## config.mk

```make
export PLATFORM = ihp-sg13g2
export DESIGN_NAME = alu_issue
export DESIGN_NICKNAME = d
export VERILOG_FILES = /design/src/rtl/alu_issue.sv
export SDC_FILE = /design/constraint.sdc
export NUM_CORES = 1
export LEC_CHECK = 0
export ABC_AREA = 1
export BUFFER_PORTS_ARGS = -buffer_cell sg13g2_buf_2
export CAP_MARGIN = 20
export CORE_MARGIN = 20
export CORE_UTILIZATION = 40
export CTS_CLUSTER_DIAMETER = 30
export DETAILED_ROUTE_END_ITERATION = 6
export HOLD_SLACK_MARGIN = 0.15
export PLACE_DENSITY = 0.66
export SLEW_MARGIN = 20
export SYNTH_ARGS = -nofsm -noshare
export SYNTH_HDL_FRONTEND = slang
export SYNTH_SLANG_ARGS = --single-unit
```

## constraint.sdc

```tcl
create_clock -name CLK -period 2.8 [get_ports CLK]
set_input_delay 0.56 -clock CLK [delete_from_list [all_inputs] [get_ports CLK]]
set_output_delay 0.56 -clock CLK [all_outputs]
set_load 0.03 [all_outputs]
```

## src/rtl/alu_issue.sv

```systemverilog
// Initiator for the ALU operand/start/finished handshake: takes one request, sequences the ALU
// (including the DIV start pulse and completion timeout) and holds the captured result until consumed.
module alu_issue #(
  parameter int N            = 32,
  parameter int ALU_OP_COUNT = 4,
  parameter int FLAGS_COUNT  = 5,
  parameter int TIMEOUT      = 64
) (
  input  logic                    CLK,
  input  logic                    rst,
  input  logic                    req_valid,
  output logic                    req_ready,
  input  logic [ALU_OP_COUNT-1:0] req_op,
  input  logic [N-1:0]            req_a,
  input  logic [N-1:0]            req_b,
  input  logic                    req_uns,
  output logic [N-1:0]            alu_a,
  output logic [N-1:0]            alu_b,
  output logic [ALU_OP_COUNT-1:0] alu_opcode,
  output logic                    alu_uns,
  output logic                    alu_start,
  input  logic [N-1:0]            alu_result,
  input  logic [N-1:0]            alu_high,
  input  logic [FLAGS_COUNT-1:0]  alu_flags,
  input  logic                    alu_finished,
  output logic                    rsp_valid,
  input  logic                    rsp_ready,
  output logic [N-1:0]            rsp_result,
  output logic [N-1:0]            rsp_high,
  output logic [FLAGS_COUNT-1:0]  rsp_flags,
  output logic                    rsp_err,
  output logic                    rsp_timeout,
  output logic                    busy
);

  localparam logic [ALU_OP_COUNT-1:0] OP_ADD = ALU_OP_COUNT'(1);
  localparam logic [ALU_OP_COUNT-1:0] OP_SUB = ALU_OP_COUNT'(2);
  localparam logic [ALU_OP_COUNT-1:0] OP_MUL = ALU_OP_COUNT'(3);
  localparam logic [ALU_OP_COUNT-1:0] OP_DIV = ALU_OP_COUNT'(4);
  localparam logic [ALU_OP_COUNT-1:0] OP_NEG = ALU_OP_COUNT'(11);
  localparam int CW = (TIMEOUT > 2) ? $clog2(TIMEOUT) : 1;
  localparam logic [CW-1:0] CNT_LAST = CW'(TIMEOUT - 1);

  typedef enum logic [2:0] {
    S_IDLE, S_EXEC, S_WAIT1, S_DGUARD, S_DWAIT, S_RESP
  } state_t;

  state_t                  state_reg, state_next;
  logic [ALU_OP_COUNT-1:0] op_reg;
  logic [N-1:0]            a_reg, b_reg;
  logic                    uns_reg;
  logic [CW-1:0]           cnt_reg;
  logic [N-1:0]            result_reg, high_reg;
  logic [FLAGS_COUNT-1:0]  flags_reg;
  logic                    err_reg, timeout_reg;
  logic                    op_legal;

  assign op_legal = (req_op != '0) && (req_op <= OP_NEG);

  always_ff @(posedge CLK) begin
    if (!rst) state_reg <= S_IDLE;
    else      state_reg <= state_next;
  end

  always_comb begin
    state_next = state_reg;
    case (state_reg)
      S_IDLE:   if (req_valid) state_next = op_legal ? S_EXEC : S_RESP;
      S_EXEC: begin
        if (op_reg == OP_ADD || op_reg == OP_SUB) state_next = S_RESP;
        else if (op_reg == OP_DIV)                state_next = S_DGUARD;
        else                                      state_next = S_WAIT1;
      end
      S_WAIT1:  state_next = S_RESP;
      S_DGUARD: state_next = S_DWAIT;
      S_DWAIT:  if (alu_finished || cnt_reg == CNT_LAST) state_next = S_RESP;
      S_RESP:   if (rsp_ready) state_next = S_IDLE;
      default:  state_next = S_IDLE;
    endcase
  end

  always_comb begin
    req_ready  = (state_reg == S_IDLE);
    busy       = (state_reg != S_IDLE);
    rsp_valid  = (state_reg == S_RESP);
    alu_start  = (state_reg == S_EXEC) && (op_reg == OP_DIV);
    // Opcode 0 outside the active window keeps the ALU's internal registers holding.
    alu_opcode = '0;
    if (state_reg == S_EXEC || state_reg == S_WAIT1 ||
        state_reg == S_DGUARD || state_reg == S_DWAIT)
      alu_opcode = op_reg;
  end

  always_ff @(posedge CLK) begin
    if (!rst) begin
      op_reg      <= '0;
      a_reg       <= '0;
      b_reg       <= '0;
      uns_reg     <= 1'b0;
      cnt_reg     <= '0;
      result_reg  <= '0;
      high_reg    <= '0;
      flags_reg   <= '0;
      err_reg     <= 1'b0;
      timeout_reg <= 1'b0;
    end else begin
      case (state_reg)
        S_IDLE: begin
          if (req_valid) begin
            if (op_legal) begin
              op_reg  <= req_op;
              a_reg   <= req_a;
              b_reg   <= req_b;
              uns_reg <= req_uns;
            end else begin
              result_reg  <= '0;
              high_reg    <= '0;
              flags_reg   <= '0;
              err_reg     <= 1'b1;
              timeout_reg <= 1'b0;
            end
          end
        end
        S_EXEC: begin
          if (op_reg == OP_ADD || op_reg == OP_SUB) begin
            result_reg  <= alu_result;
            high_reg    <= '0;
            flags_reg   <= alu_flags;
            err_reg     <= 1'b0;
            timeout_reg <= 1'b0;
          end
        end
        S_WAIT1: begin
          result_reg  <= alu_result;
          high_reg    <= (op_reg == OP_MUL) ? alu_high : '0;
          flags_reg   <= alu_flags;
          err_reg     <= 1'b0;
          timeout_reg <= 1'b0;
        end
        // alu_finished may still be high from an earlier op here, so it is not looked at.
        S_DGUARD: cnt_reg <= '0;
        S_DWAIT: begin
          if (alu_finished) begin
            result_reg  <= alu_result;
            high_reg    <= alu_high;
            flags_reg   <= alu_flags;
            err_reg     <= 1'b0;
            timeout_reg <= 1'b0;
          end else if (cnt_reg == CNT_LAST) begin
            result_reg  <= '0;
            high_reg    <= '0;
            flags_reg   <= '0;
            err_reg     <= 1'b0;
            timeout_reg <= 1'b1;
          end else begin
            cnt_reg <= cnt_reg + CW'(1);
          end
        end
        default: ;
      endcase
    end
  end

  assign alu_a       = a_reg;
  assign alu_b       = b_reg;
  assign alu_uns     = uns_reg;
  assign rsp_result  = result_reg;
  assign rsp_high    = high_reg;
  assign rsp_flags   = flags_reg;
  assign rsp_err     = err_reg;
  assign rsp_timeout = timeout_reg;

endmodule

```

Yosys cells after proc, flatten, opt, wreduce, memory -nomap -nowiden
Index checks and enable logic that the tools add are counted.
{"block": "totals", "ff_bits": 149, "output_inout_bits": 144, "elab_cells": 85}
{"block": "op_classes", "n_addsub": 1, "order_cmp": 1, "eq_ne": 18, "n_mux": 38, "reduce_logical": 16}
{"cell": "$mux 32", "n": 8}
{"cell": "$pmux 32 s4", "n": 2}
{"cell": "$mux 5", "n": 5}
{"cell": "$pmux 5 s4", "n": 1}
{"cell": "$pmux 3 s6", "n": 1}
{"cell": "$mux 3", "n": 5}
{"cell": "$mux 6", "n": 2}
{"cell": "$ne 2x2->1 const B", "n": 6}
{"cell": "$pmux 6 s2", "n": 1}
{"cell": "$mux 1", "n": 10}
{"cell": "$reduce_and 3->1", "n": 3}
{"cell": "$eq 4x2->1 const B", "n": 2}
{"cell": "$pmux 1 s4", "n": 2}
{"cell": "$reduce_bool 4->1", "n": 2}
{"cell": "$add 6x1->6 const B", "n": 1}
{"cell": "$eq 3x2->1 const B", "n": 2}
{"cell": "$eq 3x3->1 const B", "n": 2}
{"cell": "$eq 6x6->1 const B", "n": 1}
{"cell": "$logic_or 1x1->1", "n": 5}
{"cell": "$reduce_and 5->1", "n": 1}
{"cell": "$eq 4x1->1 const B", "n": 1}
{"cell": "$eq 4x3->1 const B", "n": 1}
{"cell": "$le 4x4->1 const B", "n": 1}
{"cell": "$mux 4", "n": 1}
{"cell": "other kinds (7)", "n": 8}

Depth between registers and ports, before layout
Gate-level depths: netlist (run 1).
{"block": "logic_depth", "ltp_word": 5, "depth_mapped": 13}

Least setup slack after synthesis (run 1)
Ideal clock, no wire load.
{"block": "synth_path", "kind": "input port to flip-flop", "startpoint": "input req_op[3]", "endpoint": "register high_reg[10], in the netlist rsp_high[10]", "setup_time_ps": 119, "arrival_time_ps": 1323, "setup_slack_ps": 1358, "cell_stages": 12, "path_buffers": 3, "cell_sequence": "nor2_1 -> nand2_1 -> a21oi_2 -> nor2_2 -> nor2b_2 -> buf_8 -> nand2_2 -> buf_16 -> buf_16 -> nand2_2 -> nand2_2 -> nor2b_2"}
{"block": "synth_between", "elab_chain_cells": 4}
{"item": "start, declared", "line": "13", "rtl": "input logic [ALU_OP_COUNT-1:0] req_op,"}
{"item": "$le 4x4->1 / $reduce_bool 4->1 (equally long branches)", "line": "58", "rtl": "assign op_legal = (req_op != '0) && (req_op <= OP_NEG);"}
{"item": "$logic_and 1x1->1 *", "line": "58"}
{"item": "$ne 2x2->1 (no source line) *"}
{"item": "$reduce_and 5->1 (no source line) *"}
{"item": "end signal, assigned", "line": "135", "rtl": "high_reg <= (op_reg == OP_MUL) ? alu_high : '0;"}
{"item": "end signal, assigned", "line": "145", "rtl": "high_reg <= alu_high;"}
{"item": "end, declared", "line": "53", "rtl": "logic [N-1:0] result_reg, high_reg;"}
Mark *: on every way between the ends. The rest lies on a longest branch, timed or not.
A chain may end at the register's enable or synchronous reset.

Worst setup path after layout (run 1)
{"block": "layout_path", "startpoint": "register state_reg[1]", "endpoint": "output alu_opcode[1]"}
{"block": "layout_between", "elab_chain_cells": 5}
{"item": "start, declared", "line": "48", "rtl": "state_t state_reg, state_next;"}
{"item": "start signal, assigned", "line": "62", "rtl": "else state_reg <= state_next;"}
{"item": "$eq 3x1->1 / $eq 3x2->1 (equally long branches)", "line": "89", "rtl": "if (state_reg == S_EXEC || state_reg == S_WAIT1 ||"}
{"item": "$logic_or 1x1->1 (2 in a row)", "line": "89"}
{"item": "$logic_or 1x1->1 *", "line": "90", "rtl": "state_reg == S_DGUARD || state_reg == S_DWAIT)"}
{"item": "$mux 4 *", "line": "89"}
{"item": "end, declared", "line": "19", "rtl": "output logic [ALU_OP_COUNT-1:0] alu_opcode,"}
Marks and branches as above.

==> impl_metrics.csv, run 1 <==
group,metric,value,unit
worst_setup_path,crit_required,2.24,ns
timing,max_slew.worst_pin.slew,0.584,ns
global_route,grt_max_degree,17,
route,num_vias,6787,
final_layout,drive_gt1_share,35.0,%
yosys,synth-seq-area-share,51.7,%
route,routedWlPerCell,23.8,µm
worst_setup_path,critPathKind,"register to output pin",
global_route,grt_pass1_vias,7179,
yosys,yosysTopAreaCellShare,51.7,%
cts,cts_buffer_depth,3,
floorplan,core_area,34100,µm²
yosys,synth.cell_area,14100,µm²
yosys,synthXorXnorAreaFrac,0,%
outcome,outcome,"finished with violations",
yosys,syn-mean-instance-area,15.9,µm²
floorplan,start_util,41.5,%
yosys,ys_ff_latch,149,
final_layout,fin_area,19000,µm²
flow_run,maxCapViolCount,0,
placed_design,dpl_cell_area,17400,µm²
timing,hold_violations,0,
worst_setup_path,rr_worst_depth,12,
min_path,hold_start,"cnt_reg[2]",
final_layout,layout_commonest_cell,"buf_2",
cts,cts_setup_buffers,0,
route,drt-initial-drc-count,219,
global_route,grt_usage,8.49,%
worst_setup_path,worst_setup_path_end_kind,"output pin",
min_path,min_to,"cnt_reg[2]",
cts,cts_resized,0,
floorplan,ioPinCount,287,
pwr,total_power,0.00999,W
timing,drv_fanout,1,
worst_setup_path,worstReg2RegStart,"state_reg[1]",
pwr,cellPowerDensity,526,nW/µm²
cts,cts_tree,"built",
outcome,violations,"fanout limit",
route,route.antenna.remaining_nets,0,
timing,rsz0062_at_grt,"no",
global_route,grt_pass1_wl,49600,µm
pwr,ir_drop,11200,µV
cts,cts_buffers,49,
route,wirelength,33500,µm
worst_setup_path,r2r_end,"rsp_high[30]",
yosys,synth_comb_area_leader,"simple AND/OR/NAND/NOR gates",
pwr,p_leak,1050,nW
cts,cts-root-buf,"buf_8",
timing,drv_slew,0,
floorplan,num_tap_cells,0,
worst_setup_path,worst_ep_arrival_time,1.36,ns
yosys,synth_simple_gate_area_share,26.5,%
yosys,synthMuxAreaShare,0,%
final_layout,final_cell_mix,"buf_2 (287), dfrbpq_1 (149), tiehi (149)",
timing,clock_skew,0.00660,ns
timing,period_needed,1.92,ns
floorplan,dieArea,51900,µm²
worst_setup_path,reg2reg_setup_slack,0.95,ns
placed_design,post-place-ws,0.686,ns
placed_design,port_buffers,286,
yosys,synth_cell_types,29,
route,route.detailed.drc,0,
yosys,synth_top_area_cell,"dfrbpq_1",
global_route,antenna_found_initial,0,
yosys,netlist_instances,886,
timing,timing.hold.ws,0.284,ns
timing,worst_slack,0.880,ns
final_layout,areaGrowthSynthToFinish,34.4,%
timing,relSlewSlack,76.7,%
timing,fmax,521,MHz
route,routed_via_density,4.83,
min_path,hp-class,"register to register",
timing,min_period_over_period,68.6,%
yosys,yosys_warnings,1,
timing,finalSetupTns,0,ns
floorplan,placementRows,48,
cts,htree_levels,5,
timing,setup_viol,0,
cts,cts_sinks,149,
floorplan,die_h,228,µm
cts,path_clk_slew,0.03,ns
yosys,synth-compound-area-share,10.1,%
placed_design,dpl.hpwl,27600,µm
cts,ctsHoldBuffers,0,
worst_setup_path,start_kind,"register",
final_layout,layout.nets,1538,
min_path,hold_depth,2,
final_layout,antenna_cells,0,
cts,clkLatencyLatePin,0.37,ns
floorplan,die_x,228,µm
final_layout,n_fill_cell,1961,
yosys,synthTopCellsByArea,"dfrbpq_1 (52%), nand2_1 (7.0%), nor2_2 (6.4%), a21oi_1 (5.1%), nand3_1 (4.9%)",
route,dr.pass1.iters,4,
global_route,gr-total-overflow,0,
placed_design,gp_congestion,0.604,
worst_setup_path,crit_path_max_fanout,5,
[cells by family after synthesis]
family,Yosys count
and+or+nand+nor,408
buffers and inverters,173
AOI/OAI and AO/OA,155
DFF,149
other,1
[per-layer routing]
| metal | vias up | track usage [%] | wire [µm] |
|---|---|---|---|
| Metal1 | 3794 | - | - |
| Metal2 | 2933 | 20.6 | 17700 |
| Metal3 | 60 | 14.1 | 15500 |
| Metal4 | 0 | 0 | 321 |
| Metal5 | - | 0 | 0 |
[area by class of cell]
type,instances,area (µm²),area share (%)
clock inverters,11,59.9,0.315
inverters,108,624,3.29
multi-input cells,563,5160,27.2
clock buffers,49,1500,7.92
flip-flops and latches,149,7300,38.5
tie cells,149,1080,5.70
repair buffers,375,3250,17.1
[where the power goes]
| part | switching (W) | internal, W | total (W) |
|---|---|---|---|
| registers | 0.000193 | 0.00367 | 0.00386 |
| logic | 0.00230 | 0.00137 | 0.00367 |
| clock network | 0.000752 | 0.00170 | 0.00246 |
[metrics by stage]
stage               utilization (%)  instances
finish                         55.7       1404
floorplan                         -       1034
global placement               51.1       1344
detailed placement             51.1       1344
global route                   55.7       1404
CTS                            55.7       1404
[worst max-delay path, cell delays in order, from the launching register on]
cell and delay, ns:
dfrbpq_1 0.21, inv_2 0.06, nand3_1 0.21, nand3_1 0.16
nor2_1 0.11, nor2_1 0.10, buf_2 0.15
[synthesized netlist by cell type, drive strengths merged]
master and instances:
nand3 77, nand2 180, a22oi 2, a21oi 81, nand4 1, nor4 2, nor3 7, and2 1
nand2b 3, inv 108, buf 65, o21ai 72, tiehi 1, nand3b 2, nor2 109, dfrbpq 149
nor2b 26
[worst max-delay path by stage]
stage,startpoint,endpoint,slack (ns),cells past startpoint
after global placement,req_op[3],rsp_high[17],0.77,13
final,state_reg[1],alu_opcode[1],0.88,6
after CTS,state_reg[1],alu_opcode[1],0.84,6
after floorplan,req_op[3],rsp_high[10],1.36,12
after global routing,state_reg[1],alu_opcode[1],0.74,6
after detailed placement,req_op[3],rsp_high[30],0.69,13
Note: power is estimated with default switching activity, not from simulation.
==> run 2, diff against run 1 <==
- PLACE_DENSITY: 0.66 -> 0.68
- clock period: 2.8 -> 1.7 ns (I/O delays scaled with it)
==> impl_metrics.csv, run 2 (same netlist as run 1, synthesis figures left out) <==
group,metric,value,unit
global_route,busiest_layer,"Metal2",
pwr,p_leak,1040,nW
final_layout,final_cell_mix,"buf_2 (297), dfrbpq_1 (149), tiehi (149)",
placed_design,port_buffers,286,
global_route,grt_max_degree,17,
global_route,grt_use_metal2,20.5,%
worst_setup_path,crit_family,"simple AND/OR/NAND/NOR gates",
outcome,outcome,"finished with violations",
route,dr.pass1.iters,7,
global_route,grt_pass1_wl,49900,µm
cts,htree_levels,5,
min_path,hp-class,"input port to register",
worst_setup_path,rr_worst_depth,13,
worst_setup_path,path_depth,7,
worst_setup_path,worst_setup_path_end_kind,"output pin",
route,routed_via_density,4.82,
worst_setup_path,critPathKind,"register to output pin",
route,wl_metal2,17800,µm
route,wl_metal3,15500,µm
worst_setup_path,r2r_end,"rsp_high[15]",
route,wirelength,33800,µm
worst_setup_path,path_cells,"inv_4 -> nor3_2 -> inv_1 -> nand3_1 -> nor2_2 -> nor2_1 -> buf_2",
cts,cts_buffers,49,
global_route,grt_pass1_vias,7347,
worst_setup_path,crit_path_start,"state_reg[0]",
route,drt-initial-drc-count,287,
timing,setup_viol,0,
timing,fmax,633,MHz
placed_design,gp_congestion,0.612,
placed_design,dp.cells,1359,
worst_setup_path,crit_required,1.36,ns
timing,worst_slack,0.120,ns
final_layout,areaGrowthSynthToFinish,37.0,%
final_layout,stdcell_count,1426,
route,routedWlPerCell,23.7,µm
timing,max_slew.worst_pin.slew,0.258,ns
global_route,antenna_found_initial,0,
final_layout,antenna_cells,0,
placed_design,dpl.hpwl,27600,µm
floorplan,ioPinCount,287,
worst_setup_path,reg2reg_setup_slack,0.14,ns
timing,drv_fanout,1,
worst_setup_path,worstReg2RegStart,"state_reg[0]",
final_layout,layout_commonest_cell,"buf_2",
outcome,violations,"fanout limit",
worst_setup_path,crit_path_max_fanout,5,
flow_run,maxCapViolCount,0,
cts,path_clk_slew,0.03,ns
cts,cts_sinks,149,
final_layout,layout.nets,1560,
cts,clkLatencyLatePin,0.37,ns
global_route,grt_usage,8.50,%
timing,drv_slew,0,
cts,cts-root-buf,"buf_8",
timing,relSlewSlack,89.7,%
floorplan,die_h,228,µm
worst_setup_path,worst_ep_arrival_time,1.24,ns
timing,min_period_over_period,93.0,%
floorplan,dieArea,51900,µm²
global_route,metal3_usage,14.1,%
route,route.detailed.drc,0,
global_route,use_metal4,0,%
worst_setup_path,cp_slowest_cell,"dfrbpq_1",
timing,period_needed,1.58,ns
floorplan,placementRows,48,
route,num_vias,6879,
worst_setup_path,crit_end,"alu_opcode[1]",
placed_design,post-place-ws,0.0807,ns
route,route.antenna.remaining_nets,0,
timing,clock_skew,0.00709,ns
floorplan,die_x,228,µm
worst_setup_path,start_kind,"register",
worst_setup_path,slowest_delay,0.23,ns
min_path,hold_depth,3,
route,wl_metal4,483,µm
pwr,cellPowerDensity,872,nW/µm²
timing,timing.hold.ws,0.175,ns
global_route,gr-total-overflow,0,
floorplan,start_util,41.5,%
cts,cts_buffer_depth,3,
worst_setup_path,crit_buf_inv,3,
final_layout,drive_gt1_share,36.1,%
pwr,ir_drop,30800,µV
timing,hold_violations,0,
pwr,total_power,0.0169,W
floorplan,num_tap_cells,0,
cts,cts_tree,"built",
timing,finalSetupTns,0,ns
floorplan,core_area,34100,µm²
==> run 2: changes by cell type in the layout (fill, tap and decap cells not counted), sizes merged <==
cell / change
buf: +19
dlygate4sd3: +3
==> run 2: worst reg2reg max path: stages (launching register included) <==
cell and delay (ns):
dfrbpq_1 0.23, inv_4 0.06, nor3_2 0.09, inv_1 0.09, nand3_1 0.08, buf_1 0.12, nor2_2 0.04, nor2b_2 0.09
buf_2 0.16, buf_8 0.11, buf_1 0.16, nand3_1 0.12, nand2_1 0.07, nor2_2 0.03
==> run 2: area by class of cell <==
type,instances,area (µm²)
timing repair buffer,397,3600
fill,1922,14700
multi-input combinational,563,5170
inverter,108,624
sequential,149,7300
tie,149,1080
clock buffer,49,1500
clock inverter,11,59.9
==> run 2: worst min path at each step <==
| stage | slack (ns) | start | to |
|---|---|---|---|
| finish | 0.18 | req_a[31] | alu_a[31] |
| CTS | 0.15 | req_b[14] | alu_b[14] |
| global placement | 0.28 | alu_a[31] | alu_a[31] |
| floorplan | 0.26 | cnt_reg[3] | cnt_reg[3] |
| global route | 0.15 | req_b[31] | alu_b[31] |
| detailed placement | 0.28 | alu_b[21] | alu_b[21] |
==> run 2: stage by stage <==
stage | cell area, µm² | utilization (%)
after floorplan | 15200 | -
after global placement | 17700 | 51.9
after detailed placement | 17700 | 51.9
after CTS | 19300 | 56.6
after global routing | 19300 | 56.8
final | 19300 | 56.8
==> run 2: layer usage <==
metal | vias up | share of wire [%]
Metal5 | - | 0.0030
Metal4 | 2 | 1.4
Metal3 | 77 | 46
Metal2 | 2968 | 53
Metal1 | 3832 | -
==> run 2: where the power goes <==
| part | internal, W | switching [W] |
|---|---|---|
| sequential | 0.00604 | 0.000320 |
| combinational | 0.00255 | 0.00390 |
| clock | 0.00281 | 0.00124 |
==> run 2: timing repair <==
action	4_1_cts	5_1_grt
pin swaps	2	1
hold buffers	2	1
setup buffers	2	3
endpoints found under the hold margin	2	1
gates resized for setup	2	2
setup endpoints to repair	4	56
cloned	0	0
==> run 3, diff against run 2 <==
- ABC_AREA: 1 -> default
- PLACE_DENSITY: 0.68 -> 0.69
==> impl_metrics.csv, run 3 <==
group,metric,value,unit
outcome,outcome,"finished with violations",
outcome,violations,"fanout limit",
timing,fmax,633,MHz
global_route,grt_pass1_vias,6277,
cts,htree_levels,5,
worst_setup_path,worst_setup_path_end_kind,"output pin",
floorplan,placementRows,46,
route,drt-initial-drc-count,240,
cts,cts_tree,"built",
timing,rsz0062_at_grt,"no",
final_layout,fin_area,18700,µm²
timing,max_slew.worst_pin.slew,0.253,ns
yosys,synthTopCellsByArea,"dfrbpq_1 (56%), mux2_1 (15%), and2_1 (11%), nand2_1 (4.0%), o21ai_1 (2.7%)",
route,routedWlPerCell,25.5,µm
final_layout,n_fill_cell,1587,
placed_design,port_buffers,286,
timing,clock_skew,0.0246,ns
global_route,gr-total-overflow,0,
yosys,ys_ff_latch,149,
yosys,synthXorXnorAreaFrac,0.448,%
worst_setup_path,critPathKind,"register to output pin",
worst_setup_path,cp_slowest_cell,"dfrbpq_1",
yosys,synth_commonest_cells,"and2_1 (155), dfrbpq_1 (149), mux2_1 (109)",
yosys,yosys_warnings,1,
worst_setup_path,crit_buf_inv,2,
route,route.antenna.remaining_nets,0,
yosys,synth_top_area_cell,"dfrbpq_1",
route,routed_via_density,4.84,
cts,path_clk_slew,0.03,ns
floorplan,die_h,220,µm
final_layout,drive_gt1_share,31.2,%
final_layout,multi_input_area,4850,µm²
pwr,cellPowerDensity,621,nW/µm²
floorplan,dieArea,48400,µm²
route,wirelength,30200,µm
placed_design,gp_congestion,0.589,
final_layout,antenna_cells,0,
placed_design,dpl.hpwl,24400,µm
route,wl_metal2,15000,µm
worst_setup_path,start_kind,"register",
yosys,synthMuxAreaShare,15.6,%
timing,min_period_over_period,92.9,%
pwr,ir_drop,25200,µV
floorplan,ioPinCount,287,
worst_setup_path,crit_required,1.36,ns
timing,drv_fanout,1,
cts,cts_sinks,149,
final_layout,areaGrowthSynthToFinish,44.3,%
final_layout,layout.nets,1317,
placed_design,dpl_cell_area,16600,µm²
timing,period_needed,1.58,ns
cts,cts-root-buf,"buf_8",
floorplan,num_tap_cells,0,
final_layout,layout_commonest_cell,"buf_2",
worst_setup_path,crit_family,"buffers and inverters",
floorplan,core_area,31200,µm²
worst_setup_path,crit_path_max_fanout,8,
yosys,synth.cell_area,13000,µm²
cts,cts_buffers,49,
pwr,total_power,0.0116,W
yosys,synth_simple_gate_area_share,17.6,%
cts,clkLatencyLatePin,0.38,ns
yosys,syn-mean-instance-area,20.5,µm²
floorplan,die_x,220,µm
timing,finalSetupTns,0,ns
worst_setup_path,slowest_delay,0.22,ns
timing,setup_viol,0,
timing,drv_slew,0,
timing,timing.hold.ws,0.227,ns
route,wl_metal3,14700,µm
yosys,yosys_most_used_dff,"dfrbpq_1",
pwr,p_leak,932,nW
worst_setup_path,path_cells,"buf_4 -> nor2_1 -> xnor2_1 -> and2_1 -> buf_2",
yosys,synth-compound-area-share,3.81,%
yosys,synth_comb_area_leader,"simple AND/OR/NAND/NOR gates",
route,num_vias,5720,
global_route,grt_usage,8.32,%
final_layout,final_cell_mix,"buf_2 (297), and2_1 (155), dfrbpq_1 (149), tiehi (149), mux2_1 (109)",
route,dr.pass1.iters,4,
min_path,hp-class,"input port to register",
timing,relSlewSlack,89.9,%
global_route,antenna_found_initial,0,
timing,hold_violations,0,
yosys,post-synth-top-count-cell,"and2_1",
yosys,synth-seq-area-share,56.3,%
route,wl_metal4,587,µm
yosys,synth_cell_types,41,
worst_setup_path,worst_ep_arrival_time,1.24,ns
yosys,netlist_instances,632,
route,route.detailed.drc,0,
yosys,yosysTopAreaCellShare,56.3,%
global_route,grt_pass1_wl,45000,µm
worst_setup_path,reg2reg_setup_slack,0.13,ns
final_layout,seqCellArea,7300,µm²
floorplan,start_util,41.5,%
flow_run,maxCapViolCount,0,
global_route,grt_max_degree,17,
cts,cts_buffer_depth,3,
## run 3: cell count changes in the layout (fill, tap and decap cells not counted), moves of 44 or more
cell,before,now
inv_1,116,18
and2_1,1,155
nand2_2,45,1
mux2_1,0,109
nand2_1,135,72
nand3_1,77,8
nor2_2,84,1
a21oi_1,79,9
## run 3: final timing paths
| path | startpoint | to | depth (start not counted) |
|---|---|---|---|
| min reg2reg | rsp_high[1] | rsp_high[1] | 2 |
| max reg2reg | state_reg[2] | rsp_high[22] | 8 |
| max | state_reg[0] | alu_opcode[3] | 5 |
| min | req_b[7] | alu_b[7] | 3 |
## run 3: area by class of cell
| cell class | instances | share of cell area, % |
|---|---|---|
| flip-flops and latches | 149 | 39.1 |
| multi-input cells | 427 | 26.0 |
| repair buffers | 390 | 20.6 |
| clock buffers | 49 | 8.05 |
| tie cells | 149 | 5.79 |
| clock inverters | 11 | 0.320 |
| inverters | 8 | 0.262 |
## run 3: per-layer routing
| layer | share of wire, % | track usage, % | vias to the layer above |
|---|---|---|---|
| Metal5 | 0.0033 | 0 | - |
| Metal3 | 48 | 14.3 | 76 |
| Metal1 | - | - | 3163 |
| Metal2 | 50 | 19.4 | 2479 |
| Metal4 | 1.9 | 0.0824 | 2 |
## run 3: what timing repair did
action,CTS,global route
setup endpoints to repair,0,5
hold buffers,32,1
gates resized for setup,0,2
hold endpoints to repair,32,1
setup buffers,0,0
## run 3: power by group
group          switching, W  internal (W)
sequential         0.000124       0.00521
combinational       0.00110       0.00115
clock               0.00121       0.00281
## run 3: through the flow
| stage | setup slack (ns) | std cells | util (%) |
|---|---|---|---|
| after floorplan | 0.334 | 780 | - |
| after detailed placement | 0.0221 | 1090 | 53.1 |
| after global routing | 0.00133 | 1183 | 59.9 |
| final | 0.120 | 1183 | 59.9 |
| after global placement | 0.0313 | 1090 | 53.1 |
| after CTS | 0.0402 | 1182 | 59.8 |
## run 3: logic make-up after synthesis
kind of cell / Yosys count
multiplexers: 111
XOR/XNOR: 4
other: 1
flip-flops: 149
AND/OR/NAND/NOR: 260
AO/OA/AOI/OAI: 52
buffers and inverters: 55
## run 3: tightest hold or removal path, stage by stage
cell    delay, ns
buf_2        0.06
mux2_1       0.10
and2_1       0.07
